<file path="config.mk">
export PLATFORM = asap7
export DESIGN_NAME = step_sequencer
export DESIGN_NICKNAME = d
export VERILOG_FILES = /design/src/rtl/step_sequencer.sv
export SDC_FILE = /design/constraint.sdc
export NUM_CORES = 1
export LEC_CHECK = 0
export ABC_CLOCK_PERIOD_IN_PS = 250
export BUFFER_PORTS_ARGS = -buffer_cell BUFx2_ASAP7_75t_R
export CORE_MARGIN = 1
export CORE_UTILIZATION = 45
export CORNER = TC
export DETAILED_ROUTE_END_ITERATION = 12
export PLACE_DENSITY = 0.81
export RECOVER_POWER = 50
export SYNTH_ARGS = -nofsm -noshare
export SYNTH_HDL_FRONTEND = slang
export SYNTH_SLANG_ARGS = --single-unit
</file>
<file path="constraint.sdc">
# times in ps, capacitances in fF
create_clock -name clock -period 250 [get_ports clock]
set_clock_uncertainty 10 [all_clocks]
set_input_delay 25 -clock clock [delete_from_list [all_inputs] [get_ports clock]]
set_output_delay 25 -clock clock [all_outputs]
set_load 1 [all_outputs]
</file>
<file path="src/rtl/step_sequencer.sv">
// Microcode step sequencer: one-hot step vector plus binary index, with jump-load,
// wrap/halt modes and a terminal-count pulse. Optional prescaler via STEP_SEQ_PRESCALE_EN.
module step_sequencer #(
  parameter  int STEPS    = 8,
  parameter  int PRESCALE = 4,
  localparam int SW       = $clog2(STEPS)
) (
  input  logic             clock,
  input  logic             reset,
  input  logic             enable,
  input  logic             restart,
  input  logic             load,
  input  logic [SW-1:0]    load_step,
  input  logic             wrap_mode,
  output logic [STEPS-1:0] step_onehot,
  output logic [SW-1:0]    step_index,
  output logic             last_step,
  output logic             tc_pulse,
  output logic             halted,
  output logic             load_err
);

  localparam int PW = (PRESCALE > 1) ? $clog2(PRESCALE) : 1;
`ifdef STEP_SEQ_PRESCALE_EN
  localparam int PS_DIV = PRESCALE;
`else
  // Divide-by-one: the counter never leaves zero, so every enabled cycle advances.
  localparam int PS_DIV = 1;
`endif

  localparam logic [PW-1:0]    PS_TERM = PW'(PS_DIV - 1);
  localparam logic [SW-1:0]    LAST    = SW'(STEPS - 1);
  localparam logic [SW:0]      NSTEPS  = (SW+1)'(STEPS);
  localparam logic [STEPS-1:0] ONEHOT0 = {{(STEPS-1){1'b0}}, 1'b1};

  typedef enum logic {S_RUN, S_HALTED} state_e;

  state_e           state_q, state_d;
  logic [SW-1:0]    step_q, step_d;
  logic [STEPS-1:0] onehot_q, onehot_d;
  logic             tc_q, tc_d;
  logic             err_q, err_d;
  logic [PW-1:0]    presc_q, presc_d;
  logic             load_ok;

  // Index is widened by one bit so non-power-of-two STEPS can flag out-of-range targets.
  assign load_ok = ({1'b0, load_step} < NSTEPS);

  always_comb begin
    state_d  = state_q;
    step_d   = step_q;
    onehot_d = onehot_q;
    tc_d     = 1'b0;
    err_d    = err_q;
    presc_d  = presc_q;
    if (restart) begin
      state_d  = S_RUN;
      step_d   = '0;
      onehot_d = ONEHOT0;
      presc_d  = '0;
    end else if (load) begin
      if (load_ok) begin
        state_d  = S_RUN;
        step_d   = load_step;
        onehot_d = ONEHOT0 << load_step;
        presc_d  = '0;
      end else begin
        err_d = 1'b1;
      end
    end else if (state_q == S_RUN && enable) begin
      if (presc_q == PS_TERM) begin
        presc_d = '0;
        if (step_q == LAST) begin
          tc_d = 1'b1;
          if (wrap_mode) begin
            step_d   = '0;
            onehot_d = ONEHOT0;
          end else begin
            state_d = S_HALTED;
          end
        end else begin
          step_d   = step_q + 1'b1;
          onehot_d = {onehot_q[STEPS-2:0], 1'b0};
        end
      end else begin
        presc_d = presc_q + 1'b1;
      end
    end
  end

  always_ff @(posedge clock) begin
    if (reset) begin
      state_q  <= S_RUN;
      step_q   <= '0;
      onehot_q <= ONEHOT0;
      tc_q     <= 1'b0;
      err_q    <= 1'b0;
      presc_q  <= '0;
    end else begin
      state_q  <= state_d;
      step_q   <= step_d;
      onehot_q <= onehot_d;
      tc_q     <= tc_d;
      err_q    <= err_d;
      presc_q  <= presc_d;
    end
  end

  assign step_onehot = onehot_q;
  assign step_index  = step_q;
  assign last_step   = (step_q == LAST);
  assign tc_pulse    = tc_q;
  assign halted      = (state_q == S_HALTED);
  assign load_err    = err_q;

endmodule

</file>
<file path="asap7_excerpts/config.mk">
# Some lines of asap7/config.mk
# A value set with ?= is a default, which the design's own settings replace.
export DONT_USE_CELLS          = *x1p*_ASAP7* *xp*_ASAP7*
export DONT_USE_CELLS          += SDF* ICG*
export PLACE_DENSITY ?= 0.60
export MIN_ROUTING_LAYER       ?= M2
export MIN_CLK_ROUTING_LAYER   ?= M4
export MAX_ROUTING_LAYER       ?= M7
</file>
<file path="asap7_excerpts/tech.lef">
# Some lines of asap7/lef/asap7_tech_1x_201209.lef
LAYER M2
  TYPE ROUTING ;
  DIRECTION HORIZONTAL ;
  WIDTH 0.018 ;
  PITCH 0.045 0.036 ;
END M2
LAYER M3
  TYPE ROUTING ;
  DIRECTION VERTICAL ;
  PITCH 0.036 ;
  WIDTH 0.018 ;
END M3
LAYER M4
  TYPE ROUTING ;
  DIRECTION HORIZONTAL ;
  PITCH 0.048 ;
  WIDTH 0.024 ;
END M4
LAYER M5
  TYPE ROUTING ;
  DIRECTION VERTICAL ;
  PITCH 0.048 ;
  WIDTH 0.024 ;
END M5
LAYER M6
  TYPE ROUTING ;
  DIRECTION HORIZONTAL ;
  PITCH 0.064 ;
  WIDTH 0.032 ;
END M6
LAYER M7
  TYPE ROUTING ;
  DIRECTION VERTICAL ;
  PITCH 0.064 ;
  WIDTH 0.032 ;
  TYPE ROUTING ;
  DIRECTION VERTICAL ;
END M7
# Some lines of asap7/lef/asap7sc7p5t_28_R_1x_220121a.lef
SITE asap7sc7p5t
  CLASS CORE ;
  SIZE 0.054 BY 0.270 ;
END asap7sc7p5t
</file>
<file path="asap7_excerpts/setRC.tcl">
# Some lines of asap7/setRC.tcl
# Resistance in kohm and capacitance in fF, per um of wire. Final timing uses extracted values instead.
set_layer_rc -layer M2 -resistance 4.62311E-02 -capacitance 1.84542E-01
set_layer_rc -layer M3 -resistance 3.63251E-02 -capacitance 1.53955E-01
set_layer_rc -layer M4 -resistance 2.03083E-02 -capacitance 1.89434E-01
set_layer_rc -layer M5 -resistance 1.93005E-02 -capacitance 1.71593E-01
set_layer_rc -layer M6 -resistance 1.18619E-02 -capacitance 1.76146E-01
set_layer_rc -layer M7 -resistance 1.25311E-02 -capacitance 1.47030E-01
set_wire_rc -signal -resistance 3.23151E-02 -capacitance 1.73323E-01
set_wire_rc -clock -resistance 5.13971E-02 -capacitance 1.44549E-01
</file>
<file path="asap7_excerpts/cells.lib">
/* An excerpt, not the whole library; the values are those that the flow read. Cells: for some kinds
   of gate, the type with the most instances after synthesis of the first run. Some cells of the
   worst setup path after layout of the first run are included. Some of that path's arcs have their
   delay table, with only the index points near the path's slews and loads. Units and nominal
   conditions, the same in each file, are given once. Other cells, attributes and tables are
   omitted. */
/* asap7/lib/NLDM/asap7sc7p5t_AO_RVT_TT_nldm_211120.lib.gz */
library (asap7sc7p5t_AO_RVT_TT_nldm_211120) {
  delay_model : table_lookup;
  capacitive_load_unit (1,ff);
  leakage_power_unit : "1pW";
  time_unit : "1ps";
  voltage_unit : "1V";
  nom_temperature : 25;
  nom_voltage : 0.7;
  operating_conditions (PVT_0P7V_25C) {
    process : 1;
    temperature : 25;
    voltage : 0.7;
  }
  cell (AOI211x1_ASAP7_75t_R) {
    area : 0.17496;
    leakage_power () {
      value : 89.8689;
    }
    pin (Y) {
      direction : output;
      function : "(!A1 * !B * !C) + (!A2 * !B * !C)";
      max_capacitance : 46.08;
    }
    pin (A1) {
      direction : input;
      capacitance : 0.821352;
    }
    pin (A2) {
      direction : input;
      capacitance : 0.905058;
    }
    pin (B) {
      direction : input;
      capacitance : 0.880672;
    }
    pin (C) {
      direction : input;
      capacitance : 0.96419;
    }
  }
}
/* asap7/lib/NLDM/asap7sc7p5t_INVBUF_RVT_TT_nldm_220122.lib.gz */
library (asap7sc7p5t_INVBUF_RVT_TT_nldm_211120) {
  lu_table_template (delay_template_7x7_x1) {
    variable_1 : input_net_transition;
    variable_2 : total_output_net_capacitance;
  }
  cell (BUFx2_ASAP7_75t_R) {
    area : 0.0729;
    pin (Y) {
      direction : output;
      function : "A";
      max_capacitance : 92.16;
      timing () {
        related_pin : "A";
        timing_sense : positive_unate;
        timing_type : combinational;
        cell_rise (delay_template_7x7_x1) {
          index_1 ("5, 10, 20");
          index_2 ("1.44, 2.88");
          values ( \
            "17.1391, 20.4947", \
            "18.9382, 22.2233", \
            "22.2077, 25.515" \
          );
        }
      }
    }
    pin (A) {
      direction : input;
      capacitance : 0.534279;
    }
  }
  cell (INVx1_ASAP7_75t_R) {
    area : 0.04374;
    leakage_power () {
      value : 51.1588;
    }
    pin (Y) {
      direction : output;
      function : "!A";
      max_capacitance : 46.08;
    }
    pin (A) {
      direction : input;
      capacitance : 0.619928;
    }
  }
  cell (INVx2_ASAP7_75t_R) {
    area : 0.05832;
    pin (Y) {
      direction : output;
      function : "!A";
      max_capacitance : 92.16;
      timing () {
        related_pin : "A";
        timing_sense : negative_unate;
        timing_type : combinational;
        cell_rise (delay_template_7x7_x1) {
          index_1 ("10, 20, 40");
          index_2 ("1.44, 2.88");
          values ( \
            "8.27935, 11.1874", \
            "11.0707, 14.8192", \
            "14.8689, 20.0835" \
          );
        }
      }
    }
    pin (A) {
      direction : input;
      capacitance : 1.19281;
    }
  }
}
/* asap7/lib/NLDM/asap7sc7p5t_OA_RVT_TT_nldm_211120.lib.gz */
library (asap7sc7p5t_OA_RVT_TT_nldm_211120) {
  cell (OA211x2_ASAP7_75t_R) {
    area : 0.11664;
    leakage_power () {
      value : 158.446;
    }
    pin (Y) {
      direction : output;
      function : "(A1 * B * C) + (A2 * B * C)";
      max_capacitance : 92.16;
    }
    pin (A1) {
      direction : input;
      capacitance : 0.488092;
    }
    pin (A2) {
      direction : input;
      capacitance : 0.516908;
    }
    pin (B) {
      direction : input;
      capacitance : 0.393812;
    }
    pin (C) {
      direction : input;
      capacitance : 0.404454;
    }
  }
}
/* asap7/lib/NLDM/asap7sc7p5t_SEQ_RVT_TT_nldm_220123.lib */
library (asap7sc7p5t_SEQ_RVT_TT_nldm_220123) {
  lu_table_template (delay_template_7x7) {
    variable_1 : input_net_transition;
    variable_2 : total_output_net_capacitance;
  }
  cell (DFFHQNx1_ASAP7_75t_R) {
    area : 0.2916;
    leakage_power () {
      value : 229.737;
    }
    pin (QN) {
      direction : output;
      function : "IQN";
      max_capacitance : 46.08;
      timing () {
        related_pin : "CLK";
        timing_sense : non_unate;
        timing_type : rising_edge;
        cell_fall (delay_template_7x7) {
          index_1 ("20, 40, 80");
          index_2 ("0.72, 1.44");
          values ( \
            "50.4067, 55.6394", \
            "56.0443, 61.2689", \
            "63.7522, 69.0054" \
          );
        }
      }
    }
    pin (CLK) {
      direction : input;
      capacitance : 0.474736;
    }
    pin (D) {
      direction : input;
      capacitance : 0.558822;
    }
    ff (IQN,IQNN) {
      clocked_on : "CLK";
      next_state : "!D";
    }
  }
}
/* asap7/lib/NLDM/asap7sc7p5t_SIMPLE_RVT_TT_nldm_211120.lib.gz */
library (asap7sc7p5t_SIMPLE_RVT_TT_nldm_211120) {
  lu_table_template (delay_template_7x7_x1) {
    variable_1 : input_net_transition;
    variable_2 : total_output_net_capacitance;
  }
  cell (OR3x1_ASAP7_75t_R) {
    area : 0.08748;
    leakage_power () {
      value : 98.7865;
    }
    pin (Y) {
      direction : output;
      function : "(A) + (B) + (C)";
      max_capacitance : 46.08;
      timing () {
        related_pin : "A";
        timing_sense : positive_unate;
        timing_type : combinational;
        cell_fall (delay_template_7x7_x1) {
          index_1 ("10, 20, 40");
          index_2 ("1.44, 2.88, 5.76");
          values ( \
            "30.3813, 36.3023, 46.604", \
            "33.2429, 39.1567, 49.4658", \
            "38.7962, 44.7739, 55.0552" \
          );
        }
      }
    }
    pin (A) {
      direction : input;
      capacitance : 0.591509;
    }
    pin (B) {
      direction : input;
      capacitance : 0.553062;
    }
    pin (C) {
      direction : input;
      capacitance : 0.553348;
    }
  }
}
</file>
Yosys cells after proc, flatten, opt, wreduce, memory -nomap -nowiden
Index checks and enable logic that the tools add are counted.
Cells by class
  muxes and demuxes: 12
  bitwise gates (word level): 4
  shift-type cells: 1
  $add $sub $neg: 2
  reduce and logical (&&, ||, !) cells: 9
  eq/ne operators: 2
Operators by type and width (number)
  2-to-1 mux 8 bit: 5
  2-to-1 mux 3 bit: 5
  left shift 1 x 3 -> 8 bit, first input constant: 1
  OR reduction 5 bit: 1
  NOT 1 bit: 4
  AND reduction 4 bit: 1
  nonzero test 2 bit: 2
  adder 3 x 1 -> 3 bit, second input constant: 1
  equality test 3 bit, second input constant: 1
  != test 3 bit, second input constant: 1
  AND reduction 3 bit: 1
  OR reduction 3 bit: 1
  adder 2 x 1 -> 2 bit, second input constant: 1
  logical NOT 2 bit: 1
  2-to-1 mux 2 bit: 1
  OR reduction 2 bit: 1
  logical AND 1 bit: 1
  2-to-1 mux 1 bit: 1
Word-level totals
  register bits: 15
  input port bits: 9
  word-level logic and storage cells: 35

Depth between registers and ports, before layout
Gate-level depths: netlist of the first run.
  word-level depth: 5
  gate-level depth with buffers: 5
  mapped depth without buffers: 5

Worst setup path before layout of the first run
Ideal clock, no wire load.
  path kind: register -> register
  start: reg step_q[1], in the netlist step_index[1]
  end: reg onehot_q[1], in the netlist step_onehot[1]
  setup slack: 17.2 ps
  stages on the path, launching flop included: 5
  arrival time: 201.8 ps
  library setup time: 20.9 ps
  path through: DFFHQNx1 > OR4x1 > AO21x2 > OA211x2 > AOI211x1
On the way
  word-level cells in the longest chain between the ends: 5
  elaborated cells on any way between the ends: 7
Ends and longest elaborated chain
  from (decl): line 39  | logic [SW-1:0] step_q, step_d;
  from (signal assigned): line 101  | step_q <= step_d;
  equality test 3 bit (*): line 73  | if (step_q == LAST) begin
  2-to-1 mux 8 bit: line 73
  2-to-1 mux 8 bit: line 71  | if (presc_q == PS_TERM) begin
  2-to-1 mux 8 bit: line 70  | end else if (state_q == S_RUN && enable) begin
  2-to-1 mux 8 bit: line 61  | end else if (load) begin
  to (signal assigned): line 102  | onehot_q <= onehot_d;
  to (decl): line 40  | logic [STEPS-1:0] onehot_q, onehot_d;
Every way passes the cells marked *; elsewhere a longest branch is shown, timed or not. The select of a mux whose other input is x is not followed.
A chain may end at the register's enable or synchronous reset.

Final worst setup path of the first run
  start: reg step_q[1], in the netlist step_index[1]
  end: out last_step
On the way
  word-level cells in the longest chain between the ends: 1
Ends and longest elaborated chain
  equality test 3 bit: line 111  | assign last_step = (step_q == LAST);
  to (decl): line 17  | output logic last_step,
No other way between the ends.

Cells and area after synthesis of the first run, for the excerpt's cell types
Cells by type
  INVx1: number 20, area of all instances 0.875 sq um
  DFFHQNx1: number 15, area of all instances 4.374 sq um
  AOI211x1: number 8, area of all instances 1.400 sq um
  OR3x1: number 8, area of all instances 0.700 sq um
  OA211x2: number 7, area of all instances 0.816 sq um
  BUFx2: number 2, area of all instances 0.146 sq um
  INVx2: number 1, area of all instances 0.058 sq um
  types not in the excerpt (16): number 38, area of all instances 3.732 sq um
  total: number 99, area of all instances 12.101 sq um

Slew, load and delay along the final worst setup path of the first run
Loads are pin plus wire capacitance. Wire resistance can move a delay away from a plain table lookup.
Launch
  path kind: register -> output
  clock arrival at the launching flip-flop: 42.5 ps
Arcs
  DFFHQNx1: timing arc CLK to QN, edges rise to fall, wire delay to the input 0.0 ps, slew at the input 26.4 ps, fanout 2, load 1.44 fF, cell delay 57.3 ps
  BUFx3: timing arc A to Y, edges fall to fall, wire delay to the input 0.1 ps, slew at the input 24.9 ps, fanout 5, load 4.37 fF, cell delay 27.6 ps
  OR3x1: timing arc A to Y, edges fall to fall, wire delay to the input 0.3 ps, slew at the input 15.3 ps, fanout 3, load 3.18 fF, cell delay 38.7 ps
  INVx2: timing arc A to Y, edges fall to rise, wire delay to the input 0.2 ps, slew at the input 29.1 ps, fanout 4, load 2.46 fF, cell delay 15.9 ps
  BUFx2: timing arc A to Y, edges rise to rise, wire delay to the input 0.1 ps, slew at the input 18.3 ps, fanout 1, load 1.29 fF, cell delay 21.2 ps
At the end point
  arrival time: 204.2 ps
  data required time: 215.0 ps
  setup slack: 10.8 ps

==> results.md, run 1 <==
* M4 wire length at 17 um
* First-pass GRT wire length at 374 um
* Cell taking the most area after synthesis: DFFHQNx1
* CP max FO at 5
* CTS tree: done
* Final min period at 239 ps
* Worst EP arrival at 204 ps
* Vias in the first global route at 909
* WL final at 223 um
* Initial DRC Count at 25
* DR WL/cell at 1.37 um
* Buffers on Ports at 22
* Fillers at 136
* Fraction of registers with async set/reset at 0%
* Combinational share of power at 18.6%
* Fmax at 4180 MHz
* Routed wl M3 at 102 um
* Maximum vdd drop at 0.00421 V
* Post-synth top cells: INVx1 (20), DFFHQNx1 (15), AOI211x1 (8), OR3x1 (8), OA211x2 (7)
* Internal Pwr Total at 0.000101 W
* Resize count post-CTS at 0
* Worst Setup Start Kind: register
* Final setup violation count at 0
* Leakage power at 12.2 nW
* Vias/cell at 5.81
* Wl on M2 at 87 um
* Initial Util at 48.5%
* Area growth, synth to finish at 25.7%
* Final instance count without filler cells at 163
* Routability cong. at 0.482
* FP Rows at 18
* Final ANT Viol Nets at 0
* Die Height at 7.19 um
* Slew @ Worst Pin at 62.1 ps
* Clock power frac at 27.6%
* Final Cell Area at 15.2 um^2
* Slew margin rel. at 80.6%
* Via Count at 947
* Layout cell share with drive strength beyond 1 at 38.6%
* Core area at 24.9 um^2
* Final nets at 137
* Switching Fraction at 27.2%
* Cell variety after synth at 23
* H-tree lvl count at 1
* Sum of negative setup slack at 0 ps
* Max-Cap Viols at 0
* Pre-antenna DRT Iters at 2
* Die width at 7.19 um
* Clock-pin transition on the worst setup and hold timing paths at 26 ps
* Avg Inst Size Synth at 0.122 um^2
* Final HPWL DP at 176 um
* Crit share post-route at 95.7%
* Final max-slew violation count at 0
* RSZ-0062 raised after global routing: no
* Register area at 4.37 um^2
* Setup bufs post-CTS at 0
* Top_reg_cell synth: DFFHQNx1
* Post-Syn Area at 12.1 um^2
* Final Hold Fails at 0
* Ys Warns at 1
* Clock Root Buffer: BUFx2
* Seq/Total Area, Yosys at 36.1%
* Worst path required time at 215 ps
* Worst Setup Path Type: register to primary output
* Top Ports at 24
* DRC Markers at 0
* Max clock buf depth at 2
* Largest net degree at the start of global routing at 13
* Die area at 51.6 um^2
* Total track usage at 5.71%
* Total CTS buffers at 3
* Most numerous cell in the Yosys netlist: INVx1
* CTS sink cnt at 15
* Cells after DPL at 159
* Synth top area cells: DFFHQNx1 (36%), AOI211x1 (12%), INVx1 (7.2%)
* Ant diodes at 0
* NetSw at 0.0000378 W
* Multi-input gate area at 6.43 um^2
* Worst hold path class: primary input to register
* Power per standard cell area at 9140 mW/mm^2
* Worst-Skew Late Latency at 43 ps
* GRT overflow at 0
* Yosys reg bits at 15
* Setup crit end kind: primary output
* Status: complete, no violations
* Area share of the leading cell type in the synthesized netlist at 36.1%
* Dpl cell area at 15.0 um^2
* Cells after synthesis at 99
* Hold_buf cts at 0
* Syn Nets at 108
* Reg power frac at 53.8%
-- layout by cell type (no fill, tap or decap), types with 5 or more instances in the layout --
cell       n
DFFHQNx1  15
OR3x1      8
OA211x2    7
AND3x1     6
BUFx2     29
AOI21x1    5
AOI211x1   8
INVx1     20
-- per-layer routing --
| metal | global-route usage (%) | up-vias | share of wire [%] |
|---|---|---|---|
| M7 | 0 | - | 0 |
| M6 | 0 | 0 | 0 |
| M5 | 3.27 | 0 | 7.2 |
| M4 | 2.38 | 20 | 7.6 |
| M3 | 10.6 | 47 | 46 |
| M2 | 11.9 | 484 | 39 |
| M1 | - | 396 | - |
-- worst paths after layout --
kind / from / endpoint / slack, ps / cells past startpoint
setup / recovery: step_index[1]$_SDFFE_PP0P_ / last_step / 11 / 4
hold reg to reg: step_onehot[7]$_SDFFE_PP0P_ / step_onehot[7]$_SDFFE_PP0P_ / 48 / 1
setup reg to reg: step_index[2]$_SDFFE_PP0P_ / step_onehot[4]$_SDFFE_PP0P_ / 22 / 4
hold / removal: load / step_index[2]$_SDFFE_PP0P_ / 4 / 2
-- final cells by class --
class                      instances  share of cell area [%]
sequential                        15                    28.8
clock buffer                       4                    1.92
multi-input combinational         58                    42.3
inverter                          21                    6.14
tap                               36                    6.90
timing repair buffer              28                    13.7
tie                                1                   0.288
-- power by group through the flow --
stage / combinational, W / clock, W / sequential, W
floorplan: 0.0000178 / 0 / 0.0000780
global placement: 0.0000256 / 0 / 0.0000778
detailed placement: 0.0000259 / 0 / 0.0000778
CTS: 0.0000260 / 0.0000388 / 0.0000748
global route: 0.0000271 / 0.0000419 / 0.0000749
finish: 0.0000259 / 0.0000383 / 0.0000748
-- flip-flops by register name, summed over array words and instances, names as in the netlist --
name / flops
step_onehot: 8
step_index: 3
presc_q: 2
halted: 1
tc_pulse: 1
-- worst max-delay path, stage by stage, from the launching register on --
cell and delay [ps]:
DFFHQNx1 57, BUFx3 28, OR3x1 39, INVx2 16
BUFx2 21
-- kinds of logic (layout without fill, tap and decap cells) --
group,count (synthesis),in the layout,share of synthesized area (%)
AO/OA/AOI/OAI,27,27,29.2
flip-flops,15,15,36.1
AND/OR/NAND/NOR,30,30,22.7
XOR/XNOR,1,1,1.33
other,1,1,0.361
buffers and inverters,25,53,10.4
-- per-stage QoR --
stage | utilization [%] | setup WS [ps] | power [W] | hold WS [ps]
6_report | 61.0 | 10.8 | 0.000139 | 4.49
3_5_place_dp | 60.0 | 24.4 | 0.000104 | 48.3
5_1_grt | 61.0 | 1.50 | 0.000144 | 2.49
2_1_floorplan | - | 17.2 | 0.0000958 | 27.9
4_1_cts | 61.2 | 10.1 | 0.000140 | 3.63
3_3_place_gp | 60.0 | 26.5 | 0.000103 | 48.1
Power figures use the tool's default switching activity.
==> run 2, diff against run 1 <==
- SETUP_SLACK_MARGIN: default -> 50.0
==> run 2 against run 1 <==
Net effect:
- critical path depth unchanged
- via count increased by 8.8%
- combinational power increased by 15%
- register-to-register slack about the same
- critical endpoint unchanged
==> results.md, run 2 (synthesized netlist as in run 1, its figures left out) <==
* Via Count at 1030 (was 947)
* First-pass GRT wire length at 421 um (was 374 um)
* Hold path depth at 2 (unchanged)
* Initial DRC Count at 54 (was 25)
* Vias/cell at 5.95 (was 5.81)
* Worst Setup Path Type: register to primary output (unchanged)
* Hold_buf cts at 0 (unchanged)
* Worst-Skew Late Latency at 43 ps (about the same)
* H-tree lvl count at 1 (unchanged)
* Ant diodes at 0 (unchanged)
* Sum of negative setup slack at 0 ps (unchanged)
* Worst Setup Start Kind: register (unchanged)
* Most common cell after layout, fill and taps aside: BUFx2 (unchanged)
* Die Height at 7.19 um (unchanged)
* Slew @ Worst Pin at 61.4 ps (was 62.1 ps)
* Commonest cells after routing, fill and taps aside: BUFx2 (26), INVx1 (18), DFFHQNx1 (15) (was BUFx2 (29), INVx1 (20), DFFHQNx1 (15))
* Routability cong. at 0.473 (was 0.482)
* RSZ-0062 raised after global routing: yes (was no)
* M4 wire length at 24 um (was 17 um)
* WL final at 253 um (was 223 um)
* Largest net degree at the start of global routing at 13 (unchanged)
* Final nets at 147 (was 137)
* Die width at 7.19 um (unchanged)
* Slew margin rel. at 80.8% (was 80.6%)
* Crit share post-route at 90.7% (was 95.7%)
* Final min period at 227 ps (was 239 ps)
* Layout cell share with drive strength beyond 1 at 46.0% (was 38.6%)
* Worst-case reg-to-reg path depth at 6 (was 4)
* Area growth, synth to finish at 36.3% (was 25.7%)
* Clock-pin transition on the worst setup and hold timing paths at 28 ps (was 26 ps)
* Vias in the first global route at 1010 (was 909)
* Clock Root Buffer: BUFx2 (unchanged)
* Worst hold path class: primary input to register (unchanged)
* Leakage power at 15.1 nW (was 12.2 nW)
* Worst EP arrival at 192 ps (was 204 ps)
* Core area at 24.9 um^2 (unchanged)
* Total CTS buffers at 3 (unchanged)
* Setup crit end kind: primary output (unchanged)
* DRC Markers at 0 (unchanged)
* FP Rows at 18 (unchanged)
* Max clock buf depth at 2 (unchanged)
* Max-Cap Viols at 0 (unchanged)
* Initial Util at 48.5% (unchanged)
* Total track usage at 6.33% (was 5.71%)
* Core Util, Final at 66.1% (was 61.0%)
* Routed wl M3 at 126 um (was 102 um)
* Pre-antenna DRT Iters at 4 (was 2)
* CP max FO at 2 (was 5)
* Power per standard cell area at 8710 mW/mm^2 (was 9140 mW/mm^2)
* Status: complete, no violations (unchanged)
* DR WL/cell at 1.46 um (was 1.37 um)
* Maximum vdd drop at 0.00419 V (was 0.00421 V)
* Wl on M2 at 86 um (was 87 um)
* Final Hold Fails at 0 (unchanged)
* Final HPWL DP at 180 um (was 176 um)
* Fmax at 4410 MHz (was 4180 MHz)
* Final setup violation count at 0 (unchanged)
* Worst path required time at 215 ps (about the same)
* Register-to-register setup slack at 24 ps (was 22 ps)
* CTS tree: done (unchanged)
* GRT overflow at 0 (unchanged)
* Top Ports at 24 (unchanged)
* Buffers on Ports at 22 (unchanged)
* CTS sink cnt at 15 (unchanged)
* Die area at 51.6 um^2 (unchanged)
* Max reg flops at 8 (unchanged)
* Final max-slew violation count at 0 (unchanged)
* Final ANT Viol Nets at 0 (unchanged)
run 2: layer usage:
| layer | vias to the layer above | share of wire (%) | global-route usage (%) |
|---|---|---|---|
| M7 | - | 0 | 0 |
| M6 | 0 | 0 | 0 |
| M5 | 0 | 5.9 | 2.85 |
| M4 | 25 | 9.5 | 2.05 |
| M3 | 67 | 50 | 12.6 |
| M2 | 522 | 34 | 13.4 |
| M1 | 416 | - | - |
run 2: timing repair:
action | CTS | global route
resized for setup | 10 | 5
pin swaps | 13 | 3
setup buffers | 7 | 3
setup endpoints to repair | 14 | 16
run 2: final cells by class:
type	instances	area, um^2
tie	1	0.0437
inverter	21	0.991
timing repair buffer	38	3.24
sequential	15	4.37
tap	36	1.05
fill	139	8.44
clock buffer	4	0.292
multi-input combinational	58	6.50
run 2: per-stage QoR:
step	instance area, um^2	power (W)	cells	worst slack (ps)	hold slack (ps)
3_5_place_dp	15.0	0.000104	159	21.8	49.5
6_report	16.5	0.000144	173	23.2	4.90
4_1_cts	16.1	0.000142	170	26.4	3.88
5_1_grt	16.5	0.000148	173	17.2	4.67
3_3_place_gp	15.0	0.000103	159	24.4	49.2
2_1_floorplan	12.1	0.0000958	99	17.3	27.9
run 2: worst max-delay path, stage by stage, from the launching register on:
cell      delay (ps)
DFFHQNx1          57
BUFx2             26
OR3x1             36
INVx2             12
BUFx3             18
run 2: worst paths after layout:
check	startpoint	end
min reg2reg	step_onehot[7]$_SDFFE_PP0P_	step_onehot[7]$_SDFFE_PP0P_
min	load	step_index[2]$_SDFFE_PP0P_
max reg2reg	step_index[0]$_SDFFE_PP0P_	step_onehot[0]$_SDFFE_PP1P_
max	step_index[0]$_SDFFE_PP0P_	last_step
run 2: report_power, final:
part / switching [W] / internal, W / total, W
combinational: 0.0000151 / 0.0000147 / 0.0000298
sequential: 0.00000172 / 0.0000731 / 0.0000748
clock: 0.0000227 / 0.0000163 / 0.0000390
total: 0.0000395 / 0.000104 / 0.000144
==> run 3, diff against run 2 <==
- BUFFER_PORTS_ARGS: -buffer_cell BUFx2_ASAP7_75t_R -> default
- DONT_BUFFER_PORTS: default -> 1
- PLACE_DENSITY: 0.81 -> 0.73
==> run 3 against run 2 <==
Net effect:
- critical path depth decreased by 1
- clock-buffer cell count unchanged
- combinational power decreased by 16%
- worst hold slack got worse by 3.5 ps
- largest cell class unchanged
- first-iteration DRC count decreased by 81%
- sequential share of layout area increased by 2.6 points
- setup slack improved by 1.4 ps
- final cell count decreased by 9.2%
- die area unchanged
- fmax increased by 0.60%
- design area decreased by 9.0%
==> results.md, run 3 (synthesized netlist as in run 1, its figures left out) <==
* Routability cong. at 0.485 (was 0.473)
* Power per standard cell area at 9270 mW/mm^2 (was 8710 mW/mm^2)
* Die area at 51.6 um^2 (unchanged)
* Max-Cap Viols at 0 (unchanged)
* Register area at 4.37 um^2 (unchanged)
* Crit share post-route at 90.2% (was 90.7%)
* Top Ports at 24 (unchanged)
* Max reg flops at 8 (unchanged)
* Die width at 7.19 um (unchanged)
* Final max-slew violation count at 0 (unchanged)
* Buffers on Ports at 0 (was 22)
* Sum of negative setup slack at 0 ps (unchanged)
* WL final at 247 um (was 253 um)
* DRC Markers at 0 (unchanged)
* Layout cell share with drive strength beyond 1 at 36.4% (was 46.0%)
* CTS sink cnt at 15 (unchanged)
* Vias/cell at 6.20 (was 5.95)
* FP Rows at 18 (unchanged)
* Worst hold path class: primary input to register (unchanged)
* Status: complete, no violations (unchanged)
* Most common cell after layout, fill and taps aside: INVx1 (was BUFx2)
* Buf/Inv on CP at 2 (was 3)
* Critical-path top delay cell: DFFHQNx1 (unchanged)
* Fmax at 4430 MHz (was 4410 MHz)
* Slowest cell delay on critical path at 59 ps (was 57 ps)
* DR WL/cell at 1.57 um (was 1.46 um)
* Final Hold Fails at 0 (unchanged)
* Pre-antenna DRT Iters at 2 (was 4)
* Commonest cells after routing, fill and taps aside: INVx1 (20), BUFx2 (17), DFFHQNx1 (15) (was BUFx2 (26), INVx1 (18), DFFHQNx1 (15))
* Top delay family on crit path: flip-flops (unchanged)
* Final setup violation count at 0 (unchanged)
* Setup crit end kind: primary output (unchanged)
* Die Height at 7.19 um (unchanged)
* H-tree lvl count at 1 (unchanged)
* Final HPWL DP at 177 um (was 180 um)
* Initial DRC Count at 10 (was 54)
* Fillers at 158 (was 139)
* Core area at 24.9 um^2 (unchanged)
* Initial Util at 48.5% (unchanged)
* Ant diodes at 0 (unchanged)
* Hold WS at 1.38 ps (was 4.90 ps)
* CTS tree: done (unchanged)
* Clock-pin transition on the worst setup and hold timing paths at 28 ps (about the same)
* Final instance count without filler cells at 157 (was 173)
* Worst Setup Path Type: register to primary output (unchanged)
* First-pass GRT wire length at 406 um (was 421 um)
* Multi-input gate area at 6.44 um^2 (was 6.50 um^2)
* Total track usage at 6.16% (was 6.33%)
* Maximum vdd drop at 0.00364 V (was 0.00419 V)
* Vias in the first global route at 998 (was 1010)
* Max clock buf depth at 2 (unchanged)
* Slew @ Worst Pin at 59.3 ps (was 61.4 ps)
* Cells after DPL at 137 (was 159)
* Critical-path cell list: BUFx2 > OR3x1 > INVx1 (was BUFx2 > OR3x1 > INVx2 > BUFx3)
* Final ANT Viol Nets at 0 (unchanged)
* Worst EP arrival at 190 ps (was 192 ps)
* CP max FO at 4 (was 2)
* Leakage power at 12.2 nW (was 15.1 nW)
* Area growth, synth to finish at 24.0% (was 36.3%)
* Final min period at 225 ps (was 227 ps)
* Worst Setup Start Kind: register (unchanged)
* RSZ-0062 raised after global routing: yes (unchanged)
* Via Count at 974 (was 1030)
* Slew margin rel. at 81.5% (was 80.8%)
* Worst path required time at 215 ps (about the same)
* Largest net degree at the start of global routing at 13 (unchanged)
* GRT overflow at 0 (unchanged)
* Final nets at 131 (was 147)
* Worst-Skew Late Latency at 43 ps (about the same)
* Total CTS buffers at 3 (unchanged)
* Clock Root Buffer: BUFx2 (unchanged)
==> run 3: report_power, final <==
part | internal, W | total [W] | switching [W]
Clock | 0.0000163 | 0.0000393 | 0.0000230
Sequential | 0.0000731 | 0.0000748 | 0.00000169
Combinational | 0.0000120 | 0.0000251 | 0.0000131
==> run 3: routing by layer <==
| layer | routed length [um] | vias to the layer above | GRT usage (%) |
|---|---|---|---|
| M7 | 0 | - | 0 |
| M6 | 0 | 0 | 0 |
| M5 | 10 | 0 | 2.51 |
| M4 | 25 | 17 | 2.46 |
| M3 | 120 | 64 | 12.6 |
| M2 | 90 | 509 | 12.4 |
| M1 | - | 384 | - |
==> run 3: path summary, 6_finish.rpt <==
| check | start | end | slack [ps] | cells after the start |
|---|---|---|---|---|
| hold / removal | load_step[2] | step_onehot[0]$_SDFFE_PP1P_ | 1 | 3 |
| setup reg to reg | step_index[2]$_SDFFE_PP0P_ | step_onehot[6]$_SDFFE_PP0P_ | 26 | 4 |
| setup / recovery | step_index[2]$_SDFFE_PP0P_ | last_step | 25 | 3 |
| hold reg to reg | step_onehot[7]$_SDFFE_PP0P_ | step_onehot[7]$_SDFFE_PP0P_ | 47 | 1 |
==> run 3: worst min-delay path, stage by stage <==
cell and delay (ps):
OR4x1 14, AOI22x1 10, OR2x2 22
==> run 3: timing repair <==
item                       CTS  global route
gates resized for setup      3             2
setup endpoints to repair   13            14
hold buffers                 8             1
hold endpoints to repair    14             1
setup buffers                4             3
pin swaps                   12            12
==> run 3: final cells by class <==
type                            instances  share of cell area, %
Clock buffer                            4                   1.94
Timing Repair Buffer                   22                   12.3
Tie cell                                1                  0.292
Inverter                               21                   6.32
Multi-Input combinational cell         58                   43.0
Tap cell                               36                   7.00
Sequential cell                        15                   29.2
==> run 3: stage by stage <==
step                      worst slack (ps)  instance area (um^2)  power (W)  util (%)
after detailed placement              22.1                  13.4  0.0000976      53.8
after global placement                26.6                  13.4  0.0000972      53.8
after CTS                             24.1                  14.7   0.000139      59.0
final                                 24.5                  15.0   0.000139      60.2
after floorplan                       17.3                  12.1  0.0000958         -
after global routing                  19.2                  15.0   0.000143      60.2
